===== config.mk =====
export PLATFORM = ihp-sg13g2
export DESIGN_NAME = multicycle_control_unit
export DESIGN_NICKNAME = d
export VERILOG_FILES = /design/src/rtl/multicycle_control_unit.sv
export SDC_FILE = /design/constraint.sdc
export NUM_CORES = 1
export LEC_CHECK = 0
export ABC_AREA = 1
export ABC_CLOCK_PERIOD_IN_PS = 2000
export BUFFER_PORTS_ARGS = -buffer_cell sg13g2_buf_2
export CELL_PAD_IN_SITES_DETAIL_PLACEMENT = 0
export CELL_PAD_IN_SITES_GLOBAL_PLACEMENT = 1
export CORE_MARGIN = 24
export CORE_UTILIZATION = 41
export CTS_CLUSTER_DIAMETER = 30
export DETAILED_ROUTE_END_ITERATION = 8
export PLACE_DENSITY = 0.92
export SETUP_SLACK_MARGIN = 0.02
export SLEW_MARGIN = 20
export SYNTH_ARGS = -nofsm -noshare
export SYNTH_HDL_FRONTEND = slang
export SYNTH_SLANG_ARGS = --single-unit

===== constraint.sdc =====
create_clock -name clk -period 2 [get_ports clk]
set_input_delay 0 -clock clk [delete_from_list [all_inputs] [get_ports clk]]
set_output_delay 0 -clock clk [all_outputs]
set_load 0.01 [all_outputs]

===== src/rtl/multicycle_control_unit.sv =====
// Multi-cycle RV32I control unit: sequences FETCH/DECODE/EXE/MEM/WB phases for the
// datapath, with a ready/timeout data-bus handshake, illegal-opcode trap and retire counter.
module multicycle_control_unit #(
   parameter bit          USE_BUS_READY = 1'b1,
   parameter int unsigned MEM_TIMEOUT   = 16,
   parameter int unsigned CNT_W         = 32
) (
   input  logic             clk,
   input  logic             reset,
   input  logic [31:0]      instrCode,
   input  logic             busReady,
   output logic             PCEn,
   output logic             regFileWe,
   output logic [3:0]       aluControl,
   output logic             aluSrcMuxSel,
   output logic             busWe,
   output logic             busRe,
   output logic [2:0]       RFWDSrcMuxSel,
   output logic             branch,
   output logic             jal,
   output logic             jalr,
   output logic             illegalInstr,
   output logic             busError,
   output logic [CNT_W-1:0] instret
);

   localparam int unsigned WAIT_W = (MEM_TIMEOUT > 1) ? $clog2(MEM_TIMEOUT) : 1;

   localparam logic [2:0] ST_FETCH  = 3'd0;
   localparam logic [2:0] ST_DECODE = 3'd1;
   localparam logic [2:0] ST_EXE    = 3'd2;
   localparam logic [2:0] ST_S_MEM  = 3'd3;
   localparam logic [2:0] ST_L_MEM  = 3'd4;
   localparam logic [2:0] ST_L_WB   = 3'd5;

   localparam logic [6:0] OP_R  = 7'b0110011;
   localparam logic [6:0] OP_S  = 7'b0100011;
   localparam logic [6:0] OP_L  = 7'b0000011;
   localparam logic [6:0] OP_I  = 7'b0010011;
   localparam logic [6:0] OP_B  = 7'b1100011;
   localparam logic [6:0] OP_LU = 7'b0110111;
   localparam logic [6:0] OP_AU = 7'b0010111;
   localparam logic [6:0] OP_J  = 7'b1101111;
   localparam logic [6:0] OP_JL = 7'b1100111;

   localparam logic [2:0] RFWD_ALU   = 3'b000;
   localparam logic [2:0] RFWD_BUS   = 3'b001;
   localparam logic [2:0] RFWD_LUI   = 3'b010;
   localparam logic [2:0] RFWD_AUIPC = 3'b011;
   localparam logic [2:0] RFWD_PC4   = 3'b100;

   localparam logic [WAIT_W-1:0] WAIT_LAST = WAIT_W'(MEM_TIMEOUT - 1);

   logic [2:0]        r_state;
   logic [2:0]        w_next;
   logic [WAIT_W-1:0] r_wait;
   logic [6:0]        w_opcode;
   logic [2:0]        w_funct3;
   logic [3:0]        w_alu_op;
   logic              w_mem_done;
   logic              w_mem_timeout;
   logic              w_known_op;
   logic              w_unused;

   assign w_opcode = instrCode[6:0];
   assign w_funct3 = instrCode[14:12];
   assign w_alu_op = {instrCode[30], instrCode[14:12]};
   assign w_unused = ^{instrCode[31], instrCode[29:15], instrCode[11:7]};

   // With the handshake disabled every memory phase completes in its first cycle.
   assign w_mem_done    = USE_BUS_READY ? busReady : 1'b1;
   assign w_mem_timeout = USE_BUS_READY && !busReady && (r_wait == WAIT_LAST);

   always_comb begin
      w_known_op = 1'b0;
      case (w_opcode)
         OP_R, OP_S, OP_L, OP_I, OP_B, OP_LU, OP_AU, OP_J, OP_JL: w_known_op = 1'b1;
         default:                                                 w_known_op = 1'b0;
      endcase
   end

   // State register
   always_ff @(posedge clk) begin
      if (reset) begin
         r_state <= ST_FETCH;
      end else begin
         r_state <= w_next;
      end
   end

   // Wait counter: zero outside MEM, counts cycles spent waiting for busReady
   always_ff @(posedge clk) begin
      if (reset) begin
         r_wait <= '0;
      end else if (((r_state == ST_S_MEM) || (r_state == ST_L_MEM)) && (w_next == r_state)) begin
         r_wait <= r_wait + 1'b1;
      end else begin
         r_wait <= '0;
      end
   end

   // Retired-instruction counter
   always_ff @(posedge clk) begin
      if (reset) begin
         instret <= '0;
      end else if (PCEn) begin
         instret <= instret + CNT_W'(1);
      end
   end

   // Next state and control decode; everything held low while reset is asserted
   always_comb begin
      w_next        = r_state;
      PCEn          = 1'b0;
      regFileWe     = 1'b0;
      aluControl    = 4'b0000;
      aluSrcMuxSel  = 1'b0;
      busWe         = 1'b0;
      busRe         = 1'b0;
      RFWDSrcMuxSel = RFWD_ALU;
      branch        = 1'b0;
      jal           = 1'b0;
      jalr          = 1'b0;
      illegalInstr  = 1'b0;
      busError      = 1'b0;
      if (!reset) begin
         case (r_state)
            ST_FETCH: begin
               w_next = ST_DECODE;
            end
            ST_DECODE: begin
               if (w_known_op) begin
                  w_next = ST_EXE;
               end else begin
                  illegalInstr = 1'b1;
                  PCEn         = 1'b1;
                  w_next       = ST_FETCH;
               end
            end
            ST_EXE: begin
               PCEn   = 1'b1;
               w_next = ST_FETCH;
               case (w_opcode)
                  OP_R: begin
                     regFileWe  = 1'b1;
                     aluControl = w_alu_op;
                  end
                  OP_I: begin
                     regFileWe    = 1'b1;
                     aluSrcMuxSel = 1'b1;
                     // Only shifts use bit 30 as an operator bit; elsewhere it is immediate.
                     aluControl   = (w_funct3 == 3'b101) ? w_alu_op : {1'b0, w_funct3};
                  end
                  OP_B: begin
                     branch     = 1'b1;
                     aluControl = w_alu_op;
                  end
                  OP_LU: begin
                     regFileWe     = 1'b1;
                     RFWDSrcMuxSel = RFWD_LUI;
                  end
                  OP_AU: begin
                     regFileWe     = 1'b1;
                     RFWDSrcMuxSel = RFWD_AUIPC;
                  end
                  OP_J: begin
                     regFileWe     = 1'b1;
                     RFWDSrcMuxSel = RFWD_PC4;
                     jal           = 1'b1;
                  end
                  OP_JL: begin
                     regFileWe     = 1'b1;
                     RFWDSrcMuxSel = RFWD_PC4;
                     jal           = 1'b1;
                     jalr          = 1'b1;
                  end
                  OP_S: begin
                     PCEn         = 1'b0;
                     aluSrcMuxSel = 1'b1;
                     w_next       = ST_S_MEM;
                  end
                  OP_L: begin
                     PCEn         = 1'b0;
                     aluSrcMuxSel = 1'b1;
                     w_next       = ST_L_MEM;
                  end
                  default: begin
                     PCEn = 1'b1;
                  end
               endcase
            end
            ST_S_MEM: begin
               aluSrcMuxSel = 1'b1;
               busWe        = 1'b1;
               if (w_mem_done) begin
                  PCEn   = 1'b1;
                  w_next = ST_FETCH;
               end else if (w_mem_timeout) begin
                  PCEn     = 1'b1;
                  busError = 1'b1;
                  w_next   = ST_FETCH;
               end
            end
            ST_L_MEM: begin
               aluSrcMuxSel  = 1'b1;
               busRe         = 1'b1;
               RFWDSrcMuxSel = RFWD_BUS;
               if (w_mem_done) begin
                  w_next = ST_L_WB;
               end else if (w_mem_timeout) begin
                  PCEn     = 1'b1;
                  busError = 1'b1;
                  w_next   = ST_FETCH;
               end
            end
            ST_L_WB: begin
               regFileWe     = 1'b1;
               RFWDSrcMuxSel = RFWD_BUS;
               PCEn          = 1'b1;
               w_next        = ST_FETCH;
            end
            default: begin
               w_next = ST_FETCH;
            end
         endcase
      end
   end

endmodule


===== ihp-sg13g2_excerpts/config.mk =====
# Excerpt of ihp-sg13g2/config.mk
# A value set with ?= is a default, which the design's own settings replace.
export DONT_USE_CELLS += \
sg13g2_lgcp_1 \
sg13g2_sighold \
sg13g2_slgcp_1 \
sg13g2_dfrbp_2
export IO_PLACER_V ?= Metal2
export IO_PLACER_H ?= Metal3
export CORE_MARGIN ?= 17.5
export PLACE_DENSITY ?= 0.65
export MIN_ROUTING_LAYER    ?= Metal2
export MAX_ROUTING_LAYER    ?= Metal5

===== ihp-sg13g2_excerpts/tech.lef =====
# Excerpt of ihp-sg13g2/lef/sg13g2_tech.lef
LAYER Metal2
  TYPE ROUTING ;
  DIRECTION VERTICAL ;
  PITCH 0.48 ;
  WIDTH 0.20 ;
END Metal2
LAYER Metal3
  TYPE ROUTING ;
  DIRECTION HORIZONTAL ;
  PITCH 0.42 ;
  WIDTH 0.20 ;
END Metal3
LAYER Metal4
  TYPE ROUTING ;
  DIRECTION VERTICAL ;
  PITCH 0.48 ;
  WIDTH 0.20 ;
END Metal4
LAYER Metal5
  TYPE ROUTING ;
  DIRECTION HORIZONTAL ;
  PITCH 0.42 ;
  WIDTH 0.20 ;
END Metal5
# Excerpt of ihp-sg13g2/lef/sg13g2_stdcell.lef
SITE CoreSite
  CLASS CORE ;
  SIZE 0.48 BY 3.78 ;
END CoreSite

===== ihp-sg13g2_excerpts/setRC.tcl =====
# Excerpt of ihp-sg13g2/setRC.tcl
# kohm/um and pF/um, for estimates until the routed wires are extracted.
set_layer_rc -layer Metal2 -resistance 2.53519E-03 -capacitance 1.69121E-04
set_layer_rc -layer Metal3 -resistance 1.54329E-03 -capacitance 1.82832E-04
set_layer_rc -layer Metal4 -resistance 6.31424E-04 -capacitance 1.66454E-04
set_layer_rc -layer Metal5 -resistance 6.84051E-04 -capacitance 8.57431E-05
set_wire_rc -signal -resistance 2.07259E-03 -capacitance 1.73072E-04
set_wire_rc -clock -resistance 2.48603E-03 -capacitance 1.44812E-04

===== ihp-sg13g2_excerpts/cells.lib =====
/* Parts of the Liberty data used for synthesis and timing (excerpt, values as in the source). It
   holds, for a selection of cell families, the type with the most total area after synthesis. Some
   cells of the worst setup path after layout are included. Delay tables are given for some arcs of
   that path, cut to the rows and columns near its slews and loads. Further tables are examples,
   with their first few index points only. Other cells, attributes and tables are omitted. */
/* ihp-sg13g2/lib/sg13g2_stdcell_typ_1p20V_25C.lib */
library (sg13g2_stdcell_typ_1p20V_25C) {
  delay_model : table_lookup;
  capacitive_load_unit (1,pf);
  leakage_power_unit : "1pW";
  time_unit : "1ns";
  voltage_unit : "1V";
  nom_temperature : 25;
  nom_voltage : 1.2;
  operating_conditions (sg13g2_stdcell_typ_1p20V_25C) {
    process : 1;
    temperature : 25;
    voltage : 1.2;
  }
  power_lut_template (POWER_7x7ds1) {
    variable_1 : input_transition_time;
    variable_2 : total_output_net_capacitance;
  }
  lu_table_template (TIMING_DELAY_7x7ds1) {
    variable_1 : input_net_transition;
    variable_2 : total_output_net_capacitance;
  }
  power_lut_template (passive_POWER_7x1ds1) {
    variable_1 : input_transition_time;
  }
  cell (sg13g2_dfrbpq_1) {
    area : 48.9888;
    cell_leakage_power : 510.516;
    pin (Q) {
      direction : "output";
      function : "IQ";
    }
    pin (CLK) {
      direction : "input";
      capacitance : 0.00276968;
      rise_capacitance : 0.00296935;
      fall_capacitance : 0.00253673;
      internal_power () {
        rise_power (passive_POWER_7x1ds1) {
          index_1 ("0.0186, 0.0966");
          values ( \
            "0.0110468, 0.0106605" \
          );
        }
      }
    }
    pin (D) {
      direction : "input";
      capacitance : 0.00141962;
      rise_capacitance : 0.00140953;
      fall_capacitance : 0.00142972;
    }
    pin (RESET_B) {
      direction : "input";
      capacitance : 0.00508666;
      rise_capacitance : 0.00509659;
      fall_capacitance : 0.00507838;
    }
    ff (IQ,IQN) {
      clear : "RESET_B'";
      clocked_on : "CLK";
      next_state : "D";
    }
  }
  cell (sg13g2_dlygate4sd3_1) {
    area : 16.3296;
    pin (X) {
      direction : "output";
      function : "A";
      timing () {
        related_pin : "A";
        timing_sense : positive_unate;
        timing_type : combinational;
        cell_fall (TIMING_DELAY_7x7ds1) {
          index_1 ("0.0186, 0.0966");
          index_2 ("0.001, 0.0234, 0.039");
          values ( \
            "0.35893, 0.437052, 0.476526", \
            "0.402075, 0.480173, 0.51913" \
          );
        }
      }
    }
    pin (A) {
      direction : "input";
      capacitance : 0.00150175;
      rise_capacitance : 0.00148316;
      fall_capacitance : 0.00152035;
    }
  }
  cell (sg13g2_inv_1) {
    area : 5.4432;
    cell_leakage_power : 63.0032;
    pin (Y) {
      direction : "output";
      function : "!(A)";
    }
    pin (A) {
      direction : "input";
      capacitance : 0.00286745;
      rise_capacitance : 0.0029192;
      fall_capacitance : 0.00281571;
    }
  }
  cell (sg13g2_inv_2) {
    area : 7.2576;
    pin (Y) {
      direction : "output";
      function : "!(A)";
      timing () {
        related_pin : "A";
        timing_sense : negative_unate;
        timing_type : combinational;
        cell_rise (TIMING_DELAY_7x7ds1) {
          index_1 ("0.0186, 0.0966, 0.174");
          index_2 ("0.001, 0.0468, 0.078");
          values ( \
            "0.0178818, 0.0843021, 0.127549", \
            "0.0336635, 0.126716, 0.171697", \
            "0.0413265, 0.160105, 0.210484" \
          );
        }
      }
    }
    pin (A) {
      direction : "input";
      capacitance : 0.00567488;
      rise_capacitance : 0.0057764;
      fall_capacitance : 0.00557335;
    }
  }
  cell (sg13g2_nand2_1) {
    area : 7.2576;
    cell_leakage_power : 81.2456;
    pin (Y) {
      direction : "output";
      function : "!(A*B)";
      timing () {
        related_pin : "B";
        timing_sense : negative_unate;
        timing_type : combinational;
        cell_fall (TIMING_DELAY_7x7ds1) {
          index_1 ("0.0186, 0.0966");
          index_2 ("0.001, 0.0234");
          values ( \
            "0.0350609, 0.128175", \
            "0.0596944, 0.16506" \
          );
        }
      }
    }
    pin (A) {
      direction : "input";
      capacitance : 0.00288593;
      rise_capacitance : 0.00292764;
      fall_capacitance : 0.00284422;
    }
    pin (B) {
      direction : "input";
      capacitance : 0.00297812;
      rise_capacitance : 0.00309603;
      fall_capacitance : 0.0028602;
    }
  }
  cell (sg13g2_nand2_2) {
    area : 10.8864;
    pin (Y) {
      direction : "output";
      function : "!(A*B)";
      timing () {
        related_pin : "B";
        timing_sense : negative_unate;
        timing_type : combinational;
        cell_fall (TIMING_DELAY_7x7ds1) {
          index_1 ("0.0186, 0.0966, 0.174");
          index_2 ("0.001, 0.0468, 0.078");
          values ( \
            "0.0335398, 0.133185, 0.199677", \
            "0.0573555, 0.170153, 0.237361", \
            "0.0707263, 0.201703, 0.271956" \
          );
        }
      }
    }
    pin (A) {
      direction : "input";
      capacitance : 0.00559162;
      rise_capacitance : 0.00568422;
      fall_capacitance : 0.00549903;
    }
    pin (B) {
      direction : "input";
      capacitance : 0.00571313;
      rise_capacitance : 0.00595231;
      fall_capacitance : 0.00547395;
    }
  }
  cell (sg13g2_nor2_1) {
    area : 7.2576;
    cell_leakage_power : 82.9235;
    pin (Y) {
      direction : "output";
      function : "!(A+B)";
      timing () {
        related_pin : "B";
        timing_sense : negative_unate;
        timing_type : combinational;
        cell_fall (TIMING_DELAY_7x7ds1) {
          index_1 ("0.0186, 0.0966");
          index_2 ("0.001, 0.0234");
          values ( \
            "0.0219387, 0.0737406", \
            "0.0431965, 0.119781" \
          );
        }
      }
      internal_power () {
        related_pin : "B";
        rise_power (POWER_7x7ds1) {
          index_1 ("0.0186, 0.0966, 0.174");
          index_2 ("0.001, 0.0234, 0.039");
          values ( \
            "0.00214703, 0.00254861, 0.00255102", \
            "0.00206685, 0.00230515, 0.00233929", \
            "0.00221496, 0.00228389, 0.00230219" \
          );
        }
      }
    }
    pin (A) {
      direction : "input";
      capacitance : 0.00304068;
      rise_capacitance : 0.00301218;
      fall_capacitance : 0.00306918;
    }
    pin (B) {
      direction : "input";
      capacitance : 0.00291906;
      rise_capacitance : 0.00299277;
      fall_capacitance : 0.00284534;
    }
  }
  cell (sg13g2_nor2b_2) {
    area : 12.7008;
    pin (Y) {
      direction : "output";
      function : "!(A+!B_N)";
      timing () {
        related_pin : "A";
        timing_sense : negative_unate;
        timing_type : combinational;
        cell_rise (TIMING_DELAY_7x7ds1) {
          index_1 ("0.0186, 0.0966");
          index_2 ("0.001, 0.0468");
          values ( \
            "0.0307219, 0.166918", \
            "0.0513053, 0.202243" \
          );
        }
      }
    }
    pin (A) {
      direction : "input";
      capacitance : 0.00567165;
      rise_capacitance : 0.00582798;
      fall_capacitance : 0.00551533;
    }
    pin (B_N) {
      direction : "input";
      capacitance : 0.00268047;
      rise_capacitance : 0.00272502;
      fall_capacitance : 0.00263592;
    }
  }
}

# Use of the excerpt's cells after synthesis
synth_cells_by_type:
  columns: ["cell_type", "n", "total_area_um2"]
  rows:
  - ["dfrbpq_1", 39, 1910.6]
  - ["nor2_1", 51, 370.1]
  - ["nand2_1", 39, 283.0]
  - ["inv_1", 42, 228.6]
  - ["nor2b_2", 5, 63.5]
  - ["nand2_2", 3, 32.7]
  - ["inv_2", 2, 14.5]
  - ["types not in the excerpt (21)", 108, 1077.7]
  - ["all cells", 289, 3980.7]

# Slew, load and delay along the final worst setup path
# Extracted parasitics: loads include the wires, and delays are computed at the effective capacitance, not at the whole load.
layout_launch:
  path_type: "input-to-reg"
  port_arrival_ns: 0.0000
layout_arcs:
  columns: ["cell_type", "pins", "edge_in_out", "wire_delay_in_ns", "in_slew_ns", "output_load_pF", "cell_delay_ns", "t_out_ns"]
  rows:
  - ["dlygate4sd3_1", "A -> X", "fall -> fall", 0.0001, 0.0002, 0.0044, 0.3605, 0.3606]
  - ["buf_2", "A -> X", "fall -> fall", 0.0000, 0.0407, 0.0365, 0.1189, 0.4795]
  - ["buf_2", "A -> X", "fall -> fall", 0.0005, 0.0682, 0.0411, 0.1382, 0.6182]
  - ["inv_2", "A -> Y", "fall -> rise", 0.0004, 0.0757, 0.0312, 0.0860, 0.7046]
  - ["nand2_2", "B -> Y", "rise -> fall", 0.0003, 0.0790, 0.0189, 0.0948, 0.7996]
  - ["nor2_2", "B -> Y", "fall -> rise", 0.0002, 0.0761, 0.0127, 0.0869, 0.8868]
  - ["nand2_1", "B -> Y", "rise -> fall", 0.0001, 0.0756, 0.0038, 0.0657, 0.9526]
  - ["nand2_1", "B -> Y", "fall -> rise", 0.0000, 0.0448, 0.0036, 0.0432, 0.9958]
  - ["nor2_1", "B -> Y", "rise -> fall", 0.0000, 0.0326, 0.0087, 0.0451, 1.0410]
  - ["nand2_2", "A -> Y", "fall -> rise", 0.0001, 0.0450, 0.0353, 0.0818, 1.1229]
  - ["nand3_1", "B -> Y", "rise -> fall", 0.0008, 0.1076, 0.0058, 0.1131, 1.2368]
  - ["buf_4", "A -> X", "fall -> fall", 0.0001, 0.1012, 0.0203, 0.1148, 1.3518]
  - ["nor3_2", "C -> Y", "fall -> rise", 0.0002, 0.0320, 0.0198, 0.1357, 1.4877]
  - ["inv_1", "A -> Y", "rise -> fall", 0.0003, 0.1548, 0.0103, 0.0872, 1.5752]
  - ["nor2b_2", "A -> Y", "fall -> rise", 0.0001, 0.0623, 0.0093, 0.0684, 1.6437]
  - ["nor2_1", "B -> Y", "rise -> fall", 0.0001, 0.0612, 0.0046, 0.0440, 1.6877]
  - ["nor2_1", "A -> Y", "fall -> rise", 0.0000, 0.0355, 0.0025, 0.0558, 1.7435]
layout_path_end:
  t_arrival_ns: 1.7435
  required_ns: 2.1072
  path_slack_ns: 0.3637

==> flow_results.org <==
** Routing
- The count of nets left with antenna violations once routing finished came out at 0.
- Wire segments on Metal4 add up to 73 µm in the final route.
- In the routed design, unresolved DRC markers number 0.
- Routed length on Metal2 :: 4770 µm
- The first routing iteration left 134 violations.
- In the detailed route, the total length drawn on Metal3 is 3250 µm.
- Number of vias in the routed layout :: 2,051
- Dividing the detail-routed wire length by the instance count gives 20.1 µm.
- The pre-antenna-repair detailed-routing pass consisted of 4 iterations.
- Wires add up to 8110 µm.
- The detailed router used layers up to and including Metal5.
- After detailed routing, the number of vias per cell comes to 5.09.

** Die
- Die Footprint :: 21,500 µm²
- In this run the count of I/O pins placed on the die edge is 84.
- Initial Util :: 42.8%
- Floorplan Core Area :: 9300 µm²
- The floorplan has 25 rows.
- Die X-Extent :: 147 µm
- The die is 147 µm tall.
- During tapcell insertion the tool placed 0 well taps.

** Clock tree
- Number of clock sinks seen by CTS :: 39
- Clock latency on the worst-skew pair :: 0.23 ns
- In this run, post-CTS repair resized a total of 0 instances.
- TritonCTS clock tree :: built
- The clock passes through at most 2 buffers.
- The cell sitting at the root of the clock tree is a buf_4.
- The clock tree synthesis step divided the H-tree into 3 levels.
- Counting the buffers created by CTS gives 9.
- Clock-pin slew was measured on the worst setup and hold paths at 0.04 ns.

** Synth
- Portion of the post-synthesis area used by sequential elements :: 48.0%
- Synthesis inferred 39 register bits.
- Number of unique standard cell types used by synthesis :: 28
- Cell area after synthesis :: 3980 µm²
- For this run, the number of Yosys warnings is 1.
- Synthesis produced 289 cells.
- Syn avg cell area :: 13.8 µm²

** Timing
- Setup violations remaining at the end of the flow were counted as 0.
- Summed negative setup slack over all endpoints :: 0 ns
- Worst setup skew after layout :: 0.00369 ns
- Setup repair after global routing left no endpoint under its margin.
- For the pin with the worst max-slew slack, the measured transition is 0.369 ns.
- The final critical path takes up 81.8% of the cycle.
- Max-slew headroom at the worst pin :: 85.3%
- The number of max-fanout violations in the final report was 0.
- Hold violation total from the final report :: 0
- Highest clock rate :: 611 MHz
- Subtracting the final worst setup slack from the clock period gives 1.64 ns.
- Pins Over Slew Limit :: 0

** Pwr
- Proportion of power drawn by combinational gates :: 4.2%
- In this run the power density over the cells is 291 nW/µm².
- Share of total power in the clock network :: 22.9%
- Worst vdd ir :: 1.57 mV
- For this design the static power due to leakage is 283 nW.
- In this run the power spent charging and discharging nets is 0.211 mW.
- Internal power summed over all cells :: 1.24 mW
- Switching portion of total power :: 14.5%
- Sequential cells burn 72.9% of the power.
- Summing internal, switching and leakage power gives 1.45 mW.

** Layout
- Relative to the synthesized area, the layout overhead comes to 25.5%.
- The layout has 562 filler cells.
- Leaving out fill and tap cells, the most frequent cell in the layout is buf_2.
- After the last flow step, the layout net total stands at 439.
- The top cell types in the final layout, fill and taps aside, are buf_2 (63), nor2_1 (51), inv_1 (43).
- Layout cell share with drive strength beyond 1 :: 23.1%
- 0 antenna diodes ended up in the layout.

** Global routing
- Pin count of the biggest net entering global routing :: 9
- Number of antenna violations at the first check in global routing :: 0
- The number of global-route vias before repair is 2,022.
- First-pass GRT wire length :: 12,600 µm
- Global-route usage over all layers :: 5.29%
- Summed over all layers, the global routing overflow is 0.

** Status
- Outcome :: completed

** Hold path
- The worst hold path passes through 4 cells.
- Type of the worst min-delay path :: in -> reg

** Job
- The tool flagged a number of max-cap violations equal to 0.

** Place
- The congestion estimate from routability-driven global placement came to 0.508.
- HPWL reported at the end of detailed placement :: 6710 µm
- I/O Buffers :: 62

** Setup path
- The worst setup path is launched from an input port.
- Critical path data required time :: 2.11 ns
- Crit end category :: register
- Worst-path fanout max :: 8
- FF-to-FF path depth :: 11
- Data arrival at the endpoint of the critical path :: 1.74 ns
- Crit Path Category :: in -> reg
## final cells by class
type                       count  area, µm²  share of cell area (%)
multi-input combinational    199       1770                    35.4
inverter                      44        243                    4.87
sequential                    39       1910                    38.2
timing repair buffer          72        653                    13.1
clock inverter                 1       5.44                   0.109
clock buffer                   9        131                    2.62
tie                           39        283                    5.67
## worst max-delay path: stages
cell and delay, ns:
dlygate4sd3_1 0.36, buf_2 0.12, buf_2 0.14, inv_2 0.09, nand2_2 0.09, nor2_2 0.09
nand2_1 0.07, nand2_1 0.04, nor2_1 0.05, nand2_2 0.08, nand3_1 0.11, buf_4 0.11
nor3_2 0.14, inv_1 0.09, nor2b_2 0.07, nor2_1 0.04, nor2_1 0.06
## logic make-up after synthesis
group	count (synthesis)	synth area share, %
buffers and inverters	50	7.38
and+or+nand+nor	174	38.0
other	1	0.182
DFF	39	48.0
AOI/OAI and AO/OA	23	5.70
xor gates and xnor gates	2	0.729
## what timing repair did
action,4_1_cts,5_1_grt
setup endpoints to repair,0,1
hold endpoints to repair,4,0
hold buffers,1,0
setup buffers,0,3
## cells in the mapped netlist
master	count	area share [%]
inv_2	2	0.36
nor4_1	3	0.82
dfrbpq_1	39	48
nor2b_1	5	1.1
nor2b_2	5	1.6
nand2_2	3	0.82
nor2_2	4	1.1
a21oi_1	14	3.2
o21ai_1	3	0.68
nand2b_2	1	0.36
xor2_1	1	0.36
and2_1	4	0.91
nand3_1	16	3.6
nand2b_1	2	0.46
nor4_2	1	0.55
buf_1	5	0.91
nor2_1	51	9.3
nor3_1	30	6.8
inv_1	42	5.7
tiehi	1	0.18
nor3_2	4	1.6
a21o_1	4	1.3
buf_4	1	0.36
nand4_1	4	1.1
xnor2_1	1	0.36
a22oi_1	2	0.55
and3_1	2	0.64
nand2_1	39	7.1
## per-stage QoR
| stage | setup WS [ns] | cells | instance area, µm² | util (%) | hold slack, ns |
|---|---|---|---|---|---|
| 3_5_place_dp | 0.322 | 389 | 4810 | 51.8 | 0.207 |
| 4_1_cts | 0.252 | 400 | 4970 | 53.4 | 0.0902 |
| 2_1_floorplan | 0.639 | 327 | 4260 | - | 0.0393 |
| 5_1_grt | 0.111 | 403 | 5000 | 53.7 | 0.103 |
| 3_3_place_gp | 0.369 | 389 | 4810 | 51.8 | 0.202 |
| 6_report | 0.364 | 403 | 5000 | 53.7 | 0.101 |
## power by group through the flow
stage | clock (mW) | combinational (mW) | sequential (mW)
6_report | 0.333 | 0.0616 | 1.06
5_1_grt | 0.378 | 0.0697 | 1.06
4_1_cts | 0.345 | 0.0608 | 1.06
3_5_place_dp | 0 | 0.0594 | 1.07
3_3_place_gp | 0 | 0.0582 | 1.07
2_1_floorplan | 0 | 0.0360 | 1.07
## path summary, 6_finish.rpt
| path | to | startpoint | slack, ns |
|---|---|---|---|
| worst max-delay path | instret[18]$_SDFFE_PP0P_ | reset | 0.36 |
| worst min register to register | r_wait[0]$_SDFF_PP0_ | r_wait[0]$_SDFF_PP0_ | 0.28 |
| worst min-delay path | r_state[2]$_SDFF_PP0_ | instrCode[5] | 0.10 |
| worst max register to register | instret[18]$_SDFFE_PP0P_ | r_state[0]$_SDFF_PP0_ | 0.41 |
## flip-flops by register name, summed over array words and instances, names as in the netlist
signal,count
instret,32
r_wait,4
r_state,3
## per-layer routing
metal / GRT usage [%] / vias to the layer above
Metal3: 8.04 / 29
Metal4: 0 / 2
Metal5: 0 / -
Metal1: - / 1143
Metal2: 13.8 / 877
Power figures use the tool's default switching activity.
